[config.mk]
export PLATFORM = ihp-sg13g2
export DESIGN_NAME = booth_mult_seq
export DESIGN_NICKNAME = d
export VERILOG_FILES = /design/src/rtl/arith_pkg.sv /design/src/rtl/booth_mult_seq_addsub.sv /design/src/rtl/booth_mult_seq.sv
export SDC_FILE = /design/constraint.sdc
export NUM_CORES = 1
export LEC_CHECK = 0
export BUFFER_PORTS_ARGS = -buffer_cell sg13g2_buf_2
export CAP_MARGIN = 15
export CORE_ASPECT_RATIO = 0.9
export CORE_MARGIN = 20
export CORE_UTILIZATION = 62
export CTS_CLUSTER_DIAMETER = 100
export DETAILED_ROUTE_END_ITERATION = 7
export PLACE_DENSITY = 0.86
export SLEW_MARGIN = 10
export SYNTH_ARGS = -nofsm -noshare
export SYNTH_HDL_FRONTEND = slang
export SYNTH_SLANG_ARGS = --single-unit
[constraint.sdc]
create_clock -name clk -period 3.17 [get_ports clk]
set_input_delay 0.951 -clock clk [delete_from_list [all_inputs] [get_ports clk]]
set_output_delay 0.951 -clock clk [all_outputs]
set_load 0.01 [all_outputs]
[src/rtl/arith_pkg.sv]
// -----------------------------------------------------------------------------
// arith_pkg
// Shared definitions for the datapath arithmetic unit.
//   state_t     : sequencer state encoding used by booth_mult_seq
//                 (IDLE=2'b00, RUN=2'b01, DONE=2'b10).
//   booth_op_t  : radix-2 Booth recode result (NOP / ADD / SUB).
//   booth_recode: maps the multiplier bit pair {Q[0], q_1} to a booth_op_t.
// -----------------------------------------------------------------------------
package arith_pkg;

  typedef enum logic [1:0] {
    IDLE = 2'b00,
    RUN  = 2'b01,
    DONE = 2'b10
  } state_t;

  typedef enum logic [1:0] {
    BOOTH_NOP = 2'b00,
    BOOTH_ADD = 2'b01,
    BOOTH_SUB = 2'b10
  } booth_op_t;

  // Radix-2 Booth recoding: a 0->1 transition (reading LSB first) starts a run
  // of ones and subtracts, a 1->0 transition ends the run and adds.
  function automatic booth_op_t booth_recode(input logic q0, input logic q_1);
    booth_op_t op;
    case ({q0, q_1})
      2'b01:   op = BOOTH_ADD;
      2'b10:   op = BOOTH_SUB;
      default: op = BOOTH_NOP;
    endcase
    return op;
  endfunction

endpackage

[src/rtl/booth_mult_seq_addsub.sv]
// -----------------------------------------------------------------------------
// nBitAddSub
// n-bit two's-complement adder/subtractor.
//   a    in  n : first operand
//   b    in  n : second operand
//   m    in  1 : mode, 0 = a + b, 1 = a - b (b inverted, carry-in 1)
//   sum  out n : result, modulo 2^n
//   cout out 1 : carry-out of the n-bit addition
// -----------------------------------------------------------------------------
module nBitAddSub #(
  parameter int n = 4
) (
  input  logic [n-1:0] a,
  input  logic [n-1:0] b,
  input  logic         m,
  output logic [n-1:0] sum,
  output logic         cout
);

  logic [n-1:0] b_eff_s;
  logic [n:0]   full_s;

  // Conditional inversion of b plus carry-in m yields a - b when m is set.
  always_comb begin
    b_eff_s = b ^ {n{m}};
    full_s  = {1'b0, a} + {1'b0, b_eff_s} + {{n{1'b0}}, m};
    sum     = full_s[n-1:0];
    cout    = full_s[n];
  end

endmodule

[src/rtl/booth_mult_seq.sv]
// -----------------------------------------------------------------------------
// booth_mult_seq
// Sequential signed radix-2 Booth multiplier. One Booth step per clock using an
// (N+1)-bit nBitAddSub; an N x N two's-complement product takes N RUN cycles.
//   clk     in  1  : rising-edge clock
//   rst_n   in  1  : synchronous active-low reset
//   start   in  1  : request, accepted only in IDLE
//   a       in  N  : signed multiplicand, sampled on the accepting edge
//   b       in  N  : signed multiplier, sampled on the accepting edge
//   busy    out 1  : high while RUN or DONE
//   done    out 1  : one-cycle pulse in DONE
//   product out 2N : signed result, held until the next result is written
// -----------------------------------------------------------------------------
module booth_mult_seq
  import arith_pkg::*;
#(
  parameter int N = 4
) (
  input  logic           clk,
  input  logic           rst_n,
  input  logic           start,
  input  logic [N-1:0]   a,
  input  logic [N-1:0]   b,
  output logic           busy,
  output logic           done,
  output logic [2*N-1:0] product
);

  localparam int CW = $clog2(N + 1);

  state_t         state_r;
  logic [N:0]     m_r;       // sign-extended multiplicand
  logic [N:0]     a_r;       // partial-product accumulator (A)
  logic [N-1:0]   q_r;       // multiplier / low product bits (Q)
  logic           q1_r;      // Booth history bit (q_1)
  logic [CW-1:0]  count_r;
  logic           busy_r;
  logic           done_r;
  logic [2*N-1:0] product_r;

  booth_op_t      op_s;
  logic           sub_s;
  logic [N:0]     sum_s;
  logic [N:0]     acc_s;     // A' : accumulator after the add/sub/pass step
  logic [N:0]     a_shift_s;
  logic [N-1:0]   q_shift_s;
  logic           cout_unused_s;

  // The adder is one bit wider than the operands so A - M cannot overflow
  // when a = -2^(N-1); its carry-out carries no information here.
  nBitAddSub #(
    .n(N + 1)
  ) u_addsub (
    .a   (a_r),
    .b   (m_r),
    .m   (sub_s),
    .sum (sum_s),
    .cout(cout_unused_s)
  );

  // Booth step: choose A+M, A-M or A, then arithmetic-shift {A', Q, q_1}.
  always_comb begin
    op_s  = booth_recode(q_r[0], q1_r);
    sub_s = 1'b0;
    acc_s = a_r;
    case (op_s)
      BOOTH_ADD: begin
        sub_s = 1'b0;
        acc_s = sum_s;
      end
      BOOTH_SUB: begin
        sub_s = 1'b1;
        acc_s = sum_s;
      end
      default: begin
        sub_s = 1'b0;
        acc_s = a_r;
      end
    endcase
    a_shift_s = {acc_s[N], acc_s[N:1]};
    q_shift_s = {acc_s[0], q_r[N-1:1]};
  end

  // Sequencer, datapath registers and registered handshake outputs.
  always_ff @(posedge clk) begin
    if (!rst_n) begin
      state_r   <= IDLE;
      m_r       <= {(N+1){1'b0}};
      a_r       <= {(N+1){1'b0}};
      q_r       <= {N{1'b0}};
      q1_r      <= 1'b0;
      count_r   <= {CW{1'b0}};
      busy_r    <= 1'b0;
      done_r    <= 1'b0;
      product_r <= {(2*N){1'b0}};
    end else begin
      case (state_r)
        IDLE: begin
          done_r <= 1'b0;
          if (start) begin
            m_r     <= {a[N-1], a};
            a_r     <= {(N+1){1'b0}};
            q_r     <= b;
            q1_r    <= 1'b0;
            count_r <= CW'(N);
            busy_r  <= 1'b1;
            state_r <= RUN;
          end else begin
            busy_r  <= 1'b0;
            state_r <= IDLE;
          end
        end
        RUN: begin
          a_r     <= a_shift_s;
          q_r     <= q_shift_s;
          q1_r    <= q_r[0];
          count_r <= count_r - CW'(1);
          // Last step: the low 2N bits of the shifted {A', Q} are the product;
          // the extra accumulator MSB is only a sign guard.
          if (count_r == CW'(1)) begin
            product_r <= {a_shift_s[N-1:0], q_shift_s};
            done_r    <= 1'b1;
            state_r   <= DONE;
          end else begin
            done_r    <= 1'b0;
            state_r   <= RUN;
          end
        end
        DONE: begin
          // start is ignored here; a request must be re-presented in IDLE.
          done_r  <= 1'b0;
          busy_r  <= 1'b0;
          state_r <= IDLE;
        end
        default: begin
          done_r  <= 1'b0;
          busy_r  <= 1'b0;
          state_r <= IDLE;
        end
      endcase
    end
  end

  assign busy    = busy_r;
  assign done    = done_r;
  assign product = product_r;

endmodule

==> metrics.md, run 1 <==
| Metric | Value |
|---|---|
| Vias in the first global route | between 1000 and 1500 |
| Global router's overall resource usage | under 10% |
| Startpoint types | primary input |
| Sum of negative setup slack | 0 ps |
| Violation count after the first detailed-routing iteration | 158 |
| Upper clock frequency limit | 614 MHz |
| Final hold slack | approximately 310 ps |
| Clk pin slew, worst setup/hold paths | around 50 ps |
| Number of max-fanout violations in the final report | 0 |
| Leading post-synthesis cells by cell area | dfrbpq_1, nor2_1, a21oi_1 |
| RSZ-0062 raised after global routing | false |
| Number of antenna cells inserted | 0 |
| Last weighted congestion value of the routability-driven placer | approximately 0.48 |
| Seq/Total Area, Yosys | 47.1% |
| Total of endpoints with negative setup slack in the final report | 0 |
| Critical-path maximum fanout | 7 |
| Area of the mapped netlist | 2910 sq um |
| Slew Limit Headroom | between 80% and 90% |
| Maximum clock skew at final layout | 3.75 ps |
| Clock sink count | 28 |
| Hold/Removal Path Class | reg -> reg |
| Wire length on Metal2 | 2950 microns |
| Level count of the clock H-tree | 2 |
| Placeable core region | 4350 sq um |
| Die area | 11800 sq um |
| Simple-gate share of the synthesized area | about a quarter |
| Count of yosys warnings during synthesis | 1 |
| Signal arrival time at the worst endpoint | 1700 ps |
| Crit path kind | in -> reg |
| Io pins | 21 |
| Cells after DPL | between 200 and 250 |
| Overall power after layout | 0.733 mW |
| Final worst-path cycle share | 51.4% |
| Avg Synthesized Cell Area | between 15 and 20 sq um |
| Fill count | 191 |
| Ratio of total power to cell area | 223 nW/um^2 |
| Library cells used by synthesis | 30 |
| Number of storage elements in the synthesis netlist | 28 |
| PostCTS Resize Cnt | 0 |
| Largest net degree at the start of global routing | 9 |
| Number of well taps | 0 |
| Area share of xor/xnor cells in the synthesized design | 3.99% |
| Post-detailed-route wirelength per cell | 21.8 microns |
| Library cell occupying the most area in the post-synthesis netlist | dfrbpq_1 |
| Initial core utilization | 66.9% |
| Final period demand of the worst path | 1630 ps |
| Quantity of I/O buffers inserted on ports | 20 |
| WL final | 5250 microns |
| Overall die width | 112 microns |
| Via density | roughly 6.1 |
| Net total in the final layout | 254 |
| CTS Buf Count | 5 |
| Slew at the pin closest to its max-slew limit | a little over 300 ps |
| Clock Latency Late Sink | 190 ps |
| Max-slew violation count | 0 |
| Endpoint class of the critical path | flip-flop |
| DP Area | around 3200 sq um |
| Post-synthesis compound-gate area fraction | 14.9% |
| Initial antenna violation count | 0 |
| Non-filler cells in the finished layout | approximately 240 |
| Hold path startpoint | state_r[0] |
| DR WL Metal4 | 345 microns |
| Share of layout cells above drive strength 1 | 12.0% |
| Number of buffers added for setup after CTS | 0 |
| Height of the die | 105 microns |
| Worst setup path startpoint | start |
| Cell count after synthesis | 191 |
| Total via count after detailed routing | 1463 |
| Post-detailed-route count of antenna-violating nets | 0 |
| Combinational family with the most area after synthesis | simple AND/OR/NAND/NOR gates |
| WL Metal3 | approximately 1900 microns |
| Buffer cell driving the clock tree root | buf_4 |
| Clk buf depth | 2 |
| Post-route cell area | between 3000 and 4000 sq um |
| Worst flop-to-flop path startpoint | q_r[0] |
| Leakage power figure | slightly above 80 nW |
| Run status | finished, final reports clean |
| Area growth, synth to finish | 13.0% |
| DRC violations left | 0 |
| WP data required | 3240 ps |
| Wire length of the first global-routing pass | 8500 microns |
| Hold buffer count at CTS | 0 |
| Peak supply drop | 2.42 mV |
| Row count | 16 |
| Proportion of netlist area held by the largest area contributor | 47.1% |
| Final hold violation count | 0 |
| Drt first pass iters | 4 |
| Multiplexer share of the synthesized area | ~1.2% |
| Max-cap violations | 0 |
| Overall overflow remaining after global route | 0 |
| HPWL reported at the end of detailed placement | 4240 microns |
| Clock tree from TritonCTS | built |
| Leading cell types in the layout, fill and taps excluded | dfrbpq_1, tiehi, nor2_1 |
## per-stage QoR
| step | setup slack, ps | utilization [%] |
|---|---|---|
| floorplan | 1610 | - |
| global placement | 1380 | 73.9 |
| detailed placement | 1350 | 73.9 |
| CTS | 1570 | 75.5 |
| global route | 1490 | 75.5 |
| finish | 1540 | 75.5 |
## Yosys cell counts (all sizes together)
library cell,n
and3,1
inv,8
a221oi,3
a21oi,19
a21o,4
tiehi,1
nand3b,2
nand2,19
nand3,9
dfrbpq,28
or2,1
a22oi,8
nand4,1
and2,4
nor3,11
nand2b,10
xor2,1
buf,11
xnor2,7
o21ai,9
nor2b,4
and4,1
mux2,2
nor2,27
## power breakdown
| part | internal [mW] | switching [mW] |
|---|---|---|
| Clock | 0.0584 | 0.0699 |
| Combinational | 0.0377 | 0.0582 |
| Sequential | 0.498 | 0.0111 |
| Total | 0.594 | 0.139 |
## metal layers
metal	part of all wire [%]	track usage [%]
Metal4	6.6	0.0832
Metal5	0	0
Metal3	37	8.44
Metal2	56	18.8
## path summary, 6_finish.rpt
| kind | to | slack, ps | cells after the start |
|---|---|---|---|
| setup reg to reg | a_r[2] | 1650 | 8 |
| setup / recovery | m_r[0] | 1540 | 6 |
| hold / removal | state_r[0] | 310 | 1 |
| hold reg to reg | state_r[0] | 310 | 1 |
## registers in the layout (all words and copies together), names as in the netlist
register / cells
a_r: 4
busy: 1
count_r: 3
done: 1
m_r: 4
product: 8
q1_r: 1
q_r: 4
state_r: 2
## worst max-delay path, stage by stage
cell and delay, ps:
buf_2 70, inv_1 50, nor3_1 260, buf_1 200, nand2b_1 100, a21oi_1 60
## final cells by class
class                   count  area [sq um]  share of cell area [%]
tie cells                  28           203                    6.18
clock buffers               5          72.6                    2.21
multi-input cells         143          1350                    41.1
flip-flops and latches     28          1370                    41.7
inverters                   8          43.5                    1.32
repair buffers             29           247                    7.50
## kinds of logic (layout without fill, tap and decap cells)
| logic type | after synthesis | in the layout |
|---|---|---|
| and+or+nand+nor | 90 | 90 |
| AOI/OAI and AO/OA | 43 | 43 |
| DFF | 28 | 28 |
| buffers and inverters | 19 | 42 |
| xor gates and xnor gates | 8 | 8 |
| muxes | 2 | 2 |
| other | 1 | 28 |
No activity file was read; power rests on OpenSTA's default activity.
==> inputs of run 2 (changes only) <==
--- a/config.mk
+++ b/config.mk
@@ -9,10 +9,10 @@
 export CAP_MARGIN = 15
 export CORE_ASPECT_RATIO = 0.9
 export CORE_MARGIN = 20
-export CORE_UTILIZATION = 62
+export CORE_UTILIZATION = 52
 export CTS_CLUSTER_DIAMETER = 100
 export DETAILED_ROUTE_END_ITERATION = 7
-export PLACE_DENSITY = 0.86
+export PLACE_DENSITY = 0.77
 export SLEW_MARGIN = 10
 export SYNTH_ARGS = -nofsm -noshare
 export SYNTH_HDL_FRONTEND = slang
==> constraint.sdc (replaced) <==
create_clock -name clk -period 1.35 [get_ports clk]
set_input_delay 0.405 -clock clk [delete_from_list [all_inputs] [get_ports clk]]
set_output_delay 0.405 -clock clk [all_outputs]
set_load 0.01 [all_outputs]
==> metrics.md, run 2 (synthesis gave the netlist of run 1 again) <==
| Metric | Value |
|---|---|
| Run status | finished, final reports clean |
| Violation count after the first detailed-routing iteration | 80 (-49%) |
| Reg2reg end | a_r[2] |
| Total of endpoints with negative setup slack in the final report | 0 (unchanged) |
| Crit path kind | reg -> reg |
| Io pins | 21 (unchanged) |
| Leakage power figure | 133 nW (+61%) |
| Seq pwr share | 69.0% (-0.4 points) |
| Clk pin slew, worst setup/hold paths | 50 ps (about the same) |
| Final hold slack | 300 ps (-5.66 ps) |
| Switching share of total power | 18.8% (-0.21 points) |
| Global router's overall resource usage | 5.31% (-1.2 points) |
| Hold/Removal Path Class | reg -> reg |
| Peak supply drop | 4.83 mV (+100%) |
| Clock Latency Late Sink | 190 ps (about the same) |
| Register-to-register setup slack | 60 ps (-1590 ps) |
| Quantity of I/O buffers inserted on ports | 20 (unchanged) |
| Sequential cell area | 1370 sq um (+0.13%) |
| Startpoint types | flip-flop |
| WP data required | 1410 ps (-1830 ps) |
| Maximum clock skew at final layout | 2.33 ps (-1.42 ps) |
| Worst flop-to-flop path startpoint | q1_r |
| Clock sink count | 28 (unchanged) |
| Number of cells traversed by the worst hold path | 1 (unchanged) |
| Max reg flops | 8 (unchanged) |
| Leading cell types in the layout, fill and taps excluded | tiehi, dfrbpq_1, nor2_1 |
| Slew at the pin closest to its max-slew limit | 219 ps (-86.2 ps) |
| Total net switching power | 0.325 mW (+130%) |
| Post-detailed-route wirelength per cell | 19.9 microns (-8.7%) |
| Endpoint class of the critical path | flip-flop |
| Clk buf depth | 2 (unchanged) |
| Die area | 13200 sq um (+12%) |
| Via density | 5.62 (-7.4%) |
| Pint | 1.41 mW (+140%) |
| Post-detailed-route count of antenna-violating nets | 0 (unchanged) |
| Fill count | 313 (+64%) |
| Part of the total power dissipated in combinational logic | 13.5% (+0.4 points) |
| Upper clock frequency limit | 778 MHz |
| Row count | 18 (+2) |
| Height of the die | 111 microns (+5.7%) |
| WL final | 4970 microns (-5.3%) |
| Final period demand of the worst path | 1290 ps |
| Share of layout cells above drive strength 1 | 13.2% (+1.2 points) |
| Clock tree from TritonCTS | built |
| DRC violations left | 0 (unchanged) |
| HPWL reported at the end of detailed placement | 3770 microns (-11%) |
| Ratio of total power to cell area | 515 nW/um^2 (+130%) |
| CP max stage delay | 250 ps (about the same) |
| Slew Limit Headroom | 91.3% (+3.4 points) |
| Multi-input combinational cell area | 1350 sq um (unchanged) |
| Initial antenna violation count | 0 (unchanged) |
| Overall power after layout | 1.73 mW (+140%) |
| Buffer cell driving the clock tree root | buf_4 |
| Max-slew violation count | 0 (unchanged) |
| Overall overflow remaining after global route | 0 (unchanged) |
| Sum of negative setup slack | 0 ps (unchanged) |
| Worst Reg2Reg Path Length in Cells | 6 (-2) |
| Area growth, synth to finish | 15.5% |
| Largest net degree at the start of global routing | 9 (unchanged) |
| Hold path startpoint | state_r[0] |
| Drt first pass iters | 4 (unchanged) |
| Critical-path maximum fanout | 8 (+1) |
| DP Area | 3260 sq um (+1.2%) |
| Last weighted congestion value of the routability-driven placer | 0.480 (-1.1%) |
| Slowest stage cell on the critical path | dfrbpq_1 |
| Final worst-path cycle share | 95.3% |
| Net total in the final layout | 263 (+3.5%) |
| Vias in the first global route | 1408 (+0.64%) |
| Crit path cell chain | nand2b_2, xnor2_1, buf_1, a221oi_1, nand4_1, o21ai_1 |
| CTS Buf Count | 5 (unchanged) |
| Initial core utilization | 54.4% (-13 points) |
| Core utilization of the finished layout | 62.8% (-13 points) |
| Most common cell after layout, fill and taps aside | tiehi |
| Total via count after detailed routing | 1406 (-3.9%) |
| Number of well taps | 0 (unchanged) |
| Number of antenna cells inserted | 0 (unchanged) |
| WHS Endpoint | state_r[0] |
| Max-cap violations | 0 (unchanged) |
| Post-route cell area | 3360 sq um (+2.2%) |
| Wire length of the first global-routing pass | 7960 microns (-6.3%) |
| Number of max-fanout violations in the final report | 0 (unchanged) |
| Share of total power in the clock network | 17.5% (about the same) |
| Final hold violation count | 0 (unchanged) |
| Placeable core region | 5360 sq um (+23%) |
| Overall die width | 119 microns (+5.9%) |
| Level count of the clock H-tree | 2 (unchanged) |
| Signal arrival time at the worst endpoint | 1350 ps (-350 ps) |
run 2: power by group through the flow:
| stage | Sequential [mW] | Clock, mW | Combinational, mW |
|---|---|---|---|
| 2_1_floorplan | 1.20 | 0 | 0.181 |
| 3_3_place_gp | 1.21 | 0 | 0.215 |
| 3_5_place_dp | 1.21 | 0 | 0.218 |
| 4_1_cts | 1.19 | 0.314 | 0.219 |
| 5_1_grt | 1.20 | 0.341 | 0.262 |
| 6_report | 1.20 | 0.303 | 0.234 |
run 2: stage by stage:
stage,worst slack (ps),instances
after floorplan,173,218
after global placement,113,241
after detailed placement,72.1,241
after CTS,44.7,246
after global routing,-33.9,250
final,64.1,250
run 2: what timing repair did:
action / in CTS / in global routing
endpoints found under the setup margin: 0 / 1
hold buffers: 0 / 0
gates resized for setup: 0 / 1
setup buffers: 0 / 4
run 2: critical path, delay by kind of cell, from the launching register on:
family	cells	cell delay, ps
flops	1	250
simple gates	2	350
compound gates	2	270
xor+xnor	1	180
buf+inv	1	110
run 2: how the worst max path moves through the flow:
stage          startpoint  endpoint
3_5_place_dp       q_r[0]    a_r[2]
5_1_grt              q1_r    a_r[2]
4_1_cts            q_r[0]    a_r[2]
2_1_floorplan      q_r[0]    a_r[2]
3_3_place_gp       q_r[0]    a_r[2]
6_report             q1_r    a_r[2]
run 2: layout make-up:
cell class	count	share of cell area, %
multi-input cells	143	40.2
tie cells	28	6.04
flip-flops and latches	28	40.9
inverters	8	1.30
repair buffers	38	9.44
clock buffers	5	2.16
run 2: routing by layer:
layer,share of wire (%),wire length [microns],GRT usage [%]
Metal3,40,1960,7.87
Metal5,0,0,0
Metal2,57,2820,14.2
Metal4,3.6,179,0
==> inputs of run 3 (changes only) <==
--- a/config.mk
+++ b/config.mk
@@ -9,10 +9,10 @@
 export CAP_MARGIN = 15
 export CORE_ASPECT_RATIO = 0.9
 export CORE_MARGIN = 20
-export CORE_UTILIZATION = 52
+export CORE_UTILIZATION = 50
 export CTS_CLUSTER_DIAMETER = 100
 export DETAILED_ROUTE_END_ITERATION = 7
-export PLACE_DENSITY = 0.77
+export PLACE_DENSITY = 0.74
 export SLEW_MARGIN = 10
 export SYNTH_ARGS = -nofsm -noshare
 export SYNTH_HDL_FRONTEND = slang
==> metrics.md, run 3 (synthesis gave the netlist of run 1 again) <==
| Metric | Value |
|---|---|
| Run status | finished, final reports clean |
| Leakage power figure | 141 nW (+6.2%) |
| Reg2reg end | a_r[2] |
| Startpoint types | flip-flop |
| Worst Reg2Reg Path Length in Cells | 6 (unchanged) |
| Clock sink count | 28 (unchanged) |
| Clk buf depth | 2 (unchanged) |
| Register-to-register setup slack | 100 ps (+40 ps) |
| Most common cell after layout, fill and taps aside | tiehi |
| Upper clock frequency limit | 800 MHz (+2.9%) |
| Largest net degree at the start of global routing | 9 (unchanged) |
| Overall overflow remaining after global route | 0 (unchanged) |
| Buffer cell driving the clock tree root | buf_4 |
| Fill count | 300 (-4.2%) |
| Wire length of the first global-routing pass | 7960 microns (about the same) |
| Endpoint class of the critical path | flip-flop |
| Wire length on Metal2 | 2690 microns (-4.6%) |
| Sum of negative setup slack | 0 ps (unchanged) |
| Hold/Removal Path Class | reg -> reg |
| Io pins | 21 (unchanged) |
| Slew at the pin closest to its max-slew limit | 258 ps (+38.3 ps) |
| Signal arrival time at the worst endpoint | 1320 ps (-30 ps) |
| Quantity of I/O buffers inserted on ports | 20 (unchanged) |
| Via density | 5.52 (-1.8%) |
| Peak supply drop | 4.22 mV (-13%) |
| Post-route worst setup slack | 99.9 ps (+35.8 ps) |
| Initial core utilization | 53.4% (-0.98 points) |
| Row count | 18 (unchanged) |
| Final period demand of the worst path | 1250 ps (-35.8 ps) |
| WL final | 4810 microns (-3.2%) |
| WL Metal3 | 2040 microns (+3.7%) |
| Last weighted congestion value of the routability-driven placer | 0.482 (+0.48%) |
| Global router's overall resource usage | 5.17% (-0.14 points) |
| Clock Latency Late Sink | 190 ps (about the same) |
| Leading cell types in the layout, fill and taps excluded | tiehi, dfrbpq_1, nor2_1 |
| Number of cells traversed by the worst hold path | 2 (+1) |
| Crit path kind | reg -> reg |
| Die area | 13500 sq um (+2.6%) |
| DR WL Metal4 | 76 microns (-58%) |
| Initial antenna violation count | 0 (unchanged) |
| Clock tree from TritonCTS | built |
| Total of endpoints with negative setup slack in the final report | 0 (unchanged) |
| Hold path startpoint | product[2] |
| DRC violations left | 0 (unchanged) |
| Area growth, synth to finish | 15.6% |
| Hold buffer count at CTS | 0 (unchanged) |
| Post-detailed-route count of antenna-violating nets | 0 (unchanged) |
| Clk pin slew, worst setup/hold paths | 50 ps (about the same) |
| Height of the die | 112 microns (+1.3%) |
| Share of layout cells above drive strength 1 | 12.4% (-0.85 points) |
| Final hold slack | 303 ps (+3.17 ps) |
| Slew Limit Headroom | 89.7% (-1.5 points) |
| Number of max-fanout violations in the final report | 0 (unchanged) |
| Placeable core region | 5450 sq um (+1.8%) |
| Ratio of total power to cell area | 512 nW/um^2 (-0.51%) |
| Post-detailed-route wirelength per cell | 19.2 microns (-3.6%) |
| Total via count after detailed routing | 1386 (-1.4%) |
| HPWL reported at the end of detailed placement | 3890 microns (+3.2%) |
| Drt first pass iters | 4 (unchanged) |
| Post-place setup slack | 84.9 ps (+12.8 ps) |
| CTS Buf Count | 5 (unchanged) |
| Final worst-path cycle share | 92.6% (-2.6 points) |
| Violation count after the first detailed-routing iteration | 105 (+31%) |
| WHS Endpoint | product[2] |
| Maximum clock skew at final layout | 3.63 ps (+1.30 ps) |
| Net total in the final layout | 264 (+0.38%) |
| Level count of the clock H-tree | 2 (unchanged) |
| Critical-path maximum fanout | 5 (-3) |
| WP data required | 1420 ps (about the same) |
| Max-slew violation count | 0 (unchanged) |
| Overall die width | 120 microns (+1.3%) |
| Vias in the first global route | 1425 (+1.2%) |
| Max reg flops | 8 (unchanged) |
| Number of well taps | 0 (unchanged) |
| Max-cap violations | 0 (unchanged) |
| Worst flop-to-flop path startpoint | m_r[3] |
| Number of antenna cells inserted | 0 (unchanged) |
| Final hold violation count | 0 (unchanged) |
[run 3: worst max-delay path, cell delays in order, from the launching register on]
cell and delay, ps:
dfrbpq_1 240, xnor2_1 160, xnor2_1 210, nor2_1 80, a221oi_1 130, nand4_1 180
o21ai_1 120
[run 3: worst max-delay path by stage]
stage / start / endpoint / slack [ps] / cells after the start
6_report: m_r[3] / a_r[2] / 100 / 6
5_1_grt: m_r[3] / a_r[2] / -40 / 6
4_1_cts: q1_r / a_r[2] / 70 / 6
3_5_place_dp: q1_r / a_r[2] / 80 / 6
3_3_place_gp: q1_r / a_r[2] / 90 / 6
2_1_floorplan: q_r[0] / a_r[2] / 170 / 7
[run 3: final cells by class]
cell class,instances,area [sq um],share of cell area [%]
sequential,28,1370,40.8
multi-input combinational,143,1350,40.2
clock buffer,5,72.6,2.16
tie,28,203,6.04
timing repair buffer,39,321,9.54
inverter,8,43.5,1.29
[run 3: power by group]
group	internal, mW	total, mW	switching [mW]
logic	0.0978	0.230	0.132
registers	1.17	1.20	0.0252
clock network	0.137	0.299	0.162
total	1.40	1.72	0.320
[run 3: routing by layer]
metal,GRT usage (%),vias up,part of all wire [%]
Metal5,0,-,0
Metal4,0,0,1.6
Metal3,8.12,17,42
Metal2,13.2,602,56
Metal1,-,767,-
[run 3: what timing repair did]
| item | CTS | global route |
|---|---|---|
| hold endpoints to repair | 0 | 0 |
| resized for setup | 0 | 1 |
| setup endpoints to repair | 0 | 2 |
| setup buffers | 0 | 3 |
[run 3: metrics by stage]
| step | total power, mW | utilization, % | std cells | area, sq um |
|---|---|---|---|---|
| final | 1.72 | 61.7 | 251 | 3370 |
| after global routing | 1.79 | 61.7 | 251 | 3370 |
| after CTS | 1.72 | 61.3 | 248 | 3340 |
| after detailed placement | 1.43 | 59.9 | 243 | 3270 |
| after global placement | 1.43 | 59.9 | 243 | 3270 |
| after floorplan | 1.38 | - | 218 | 3110 |
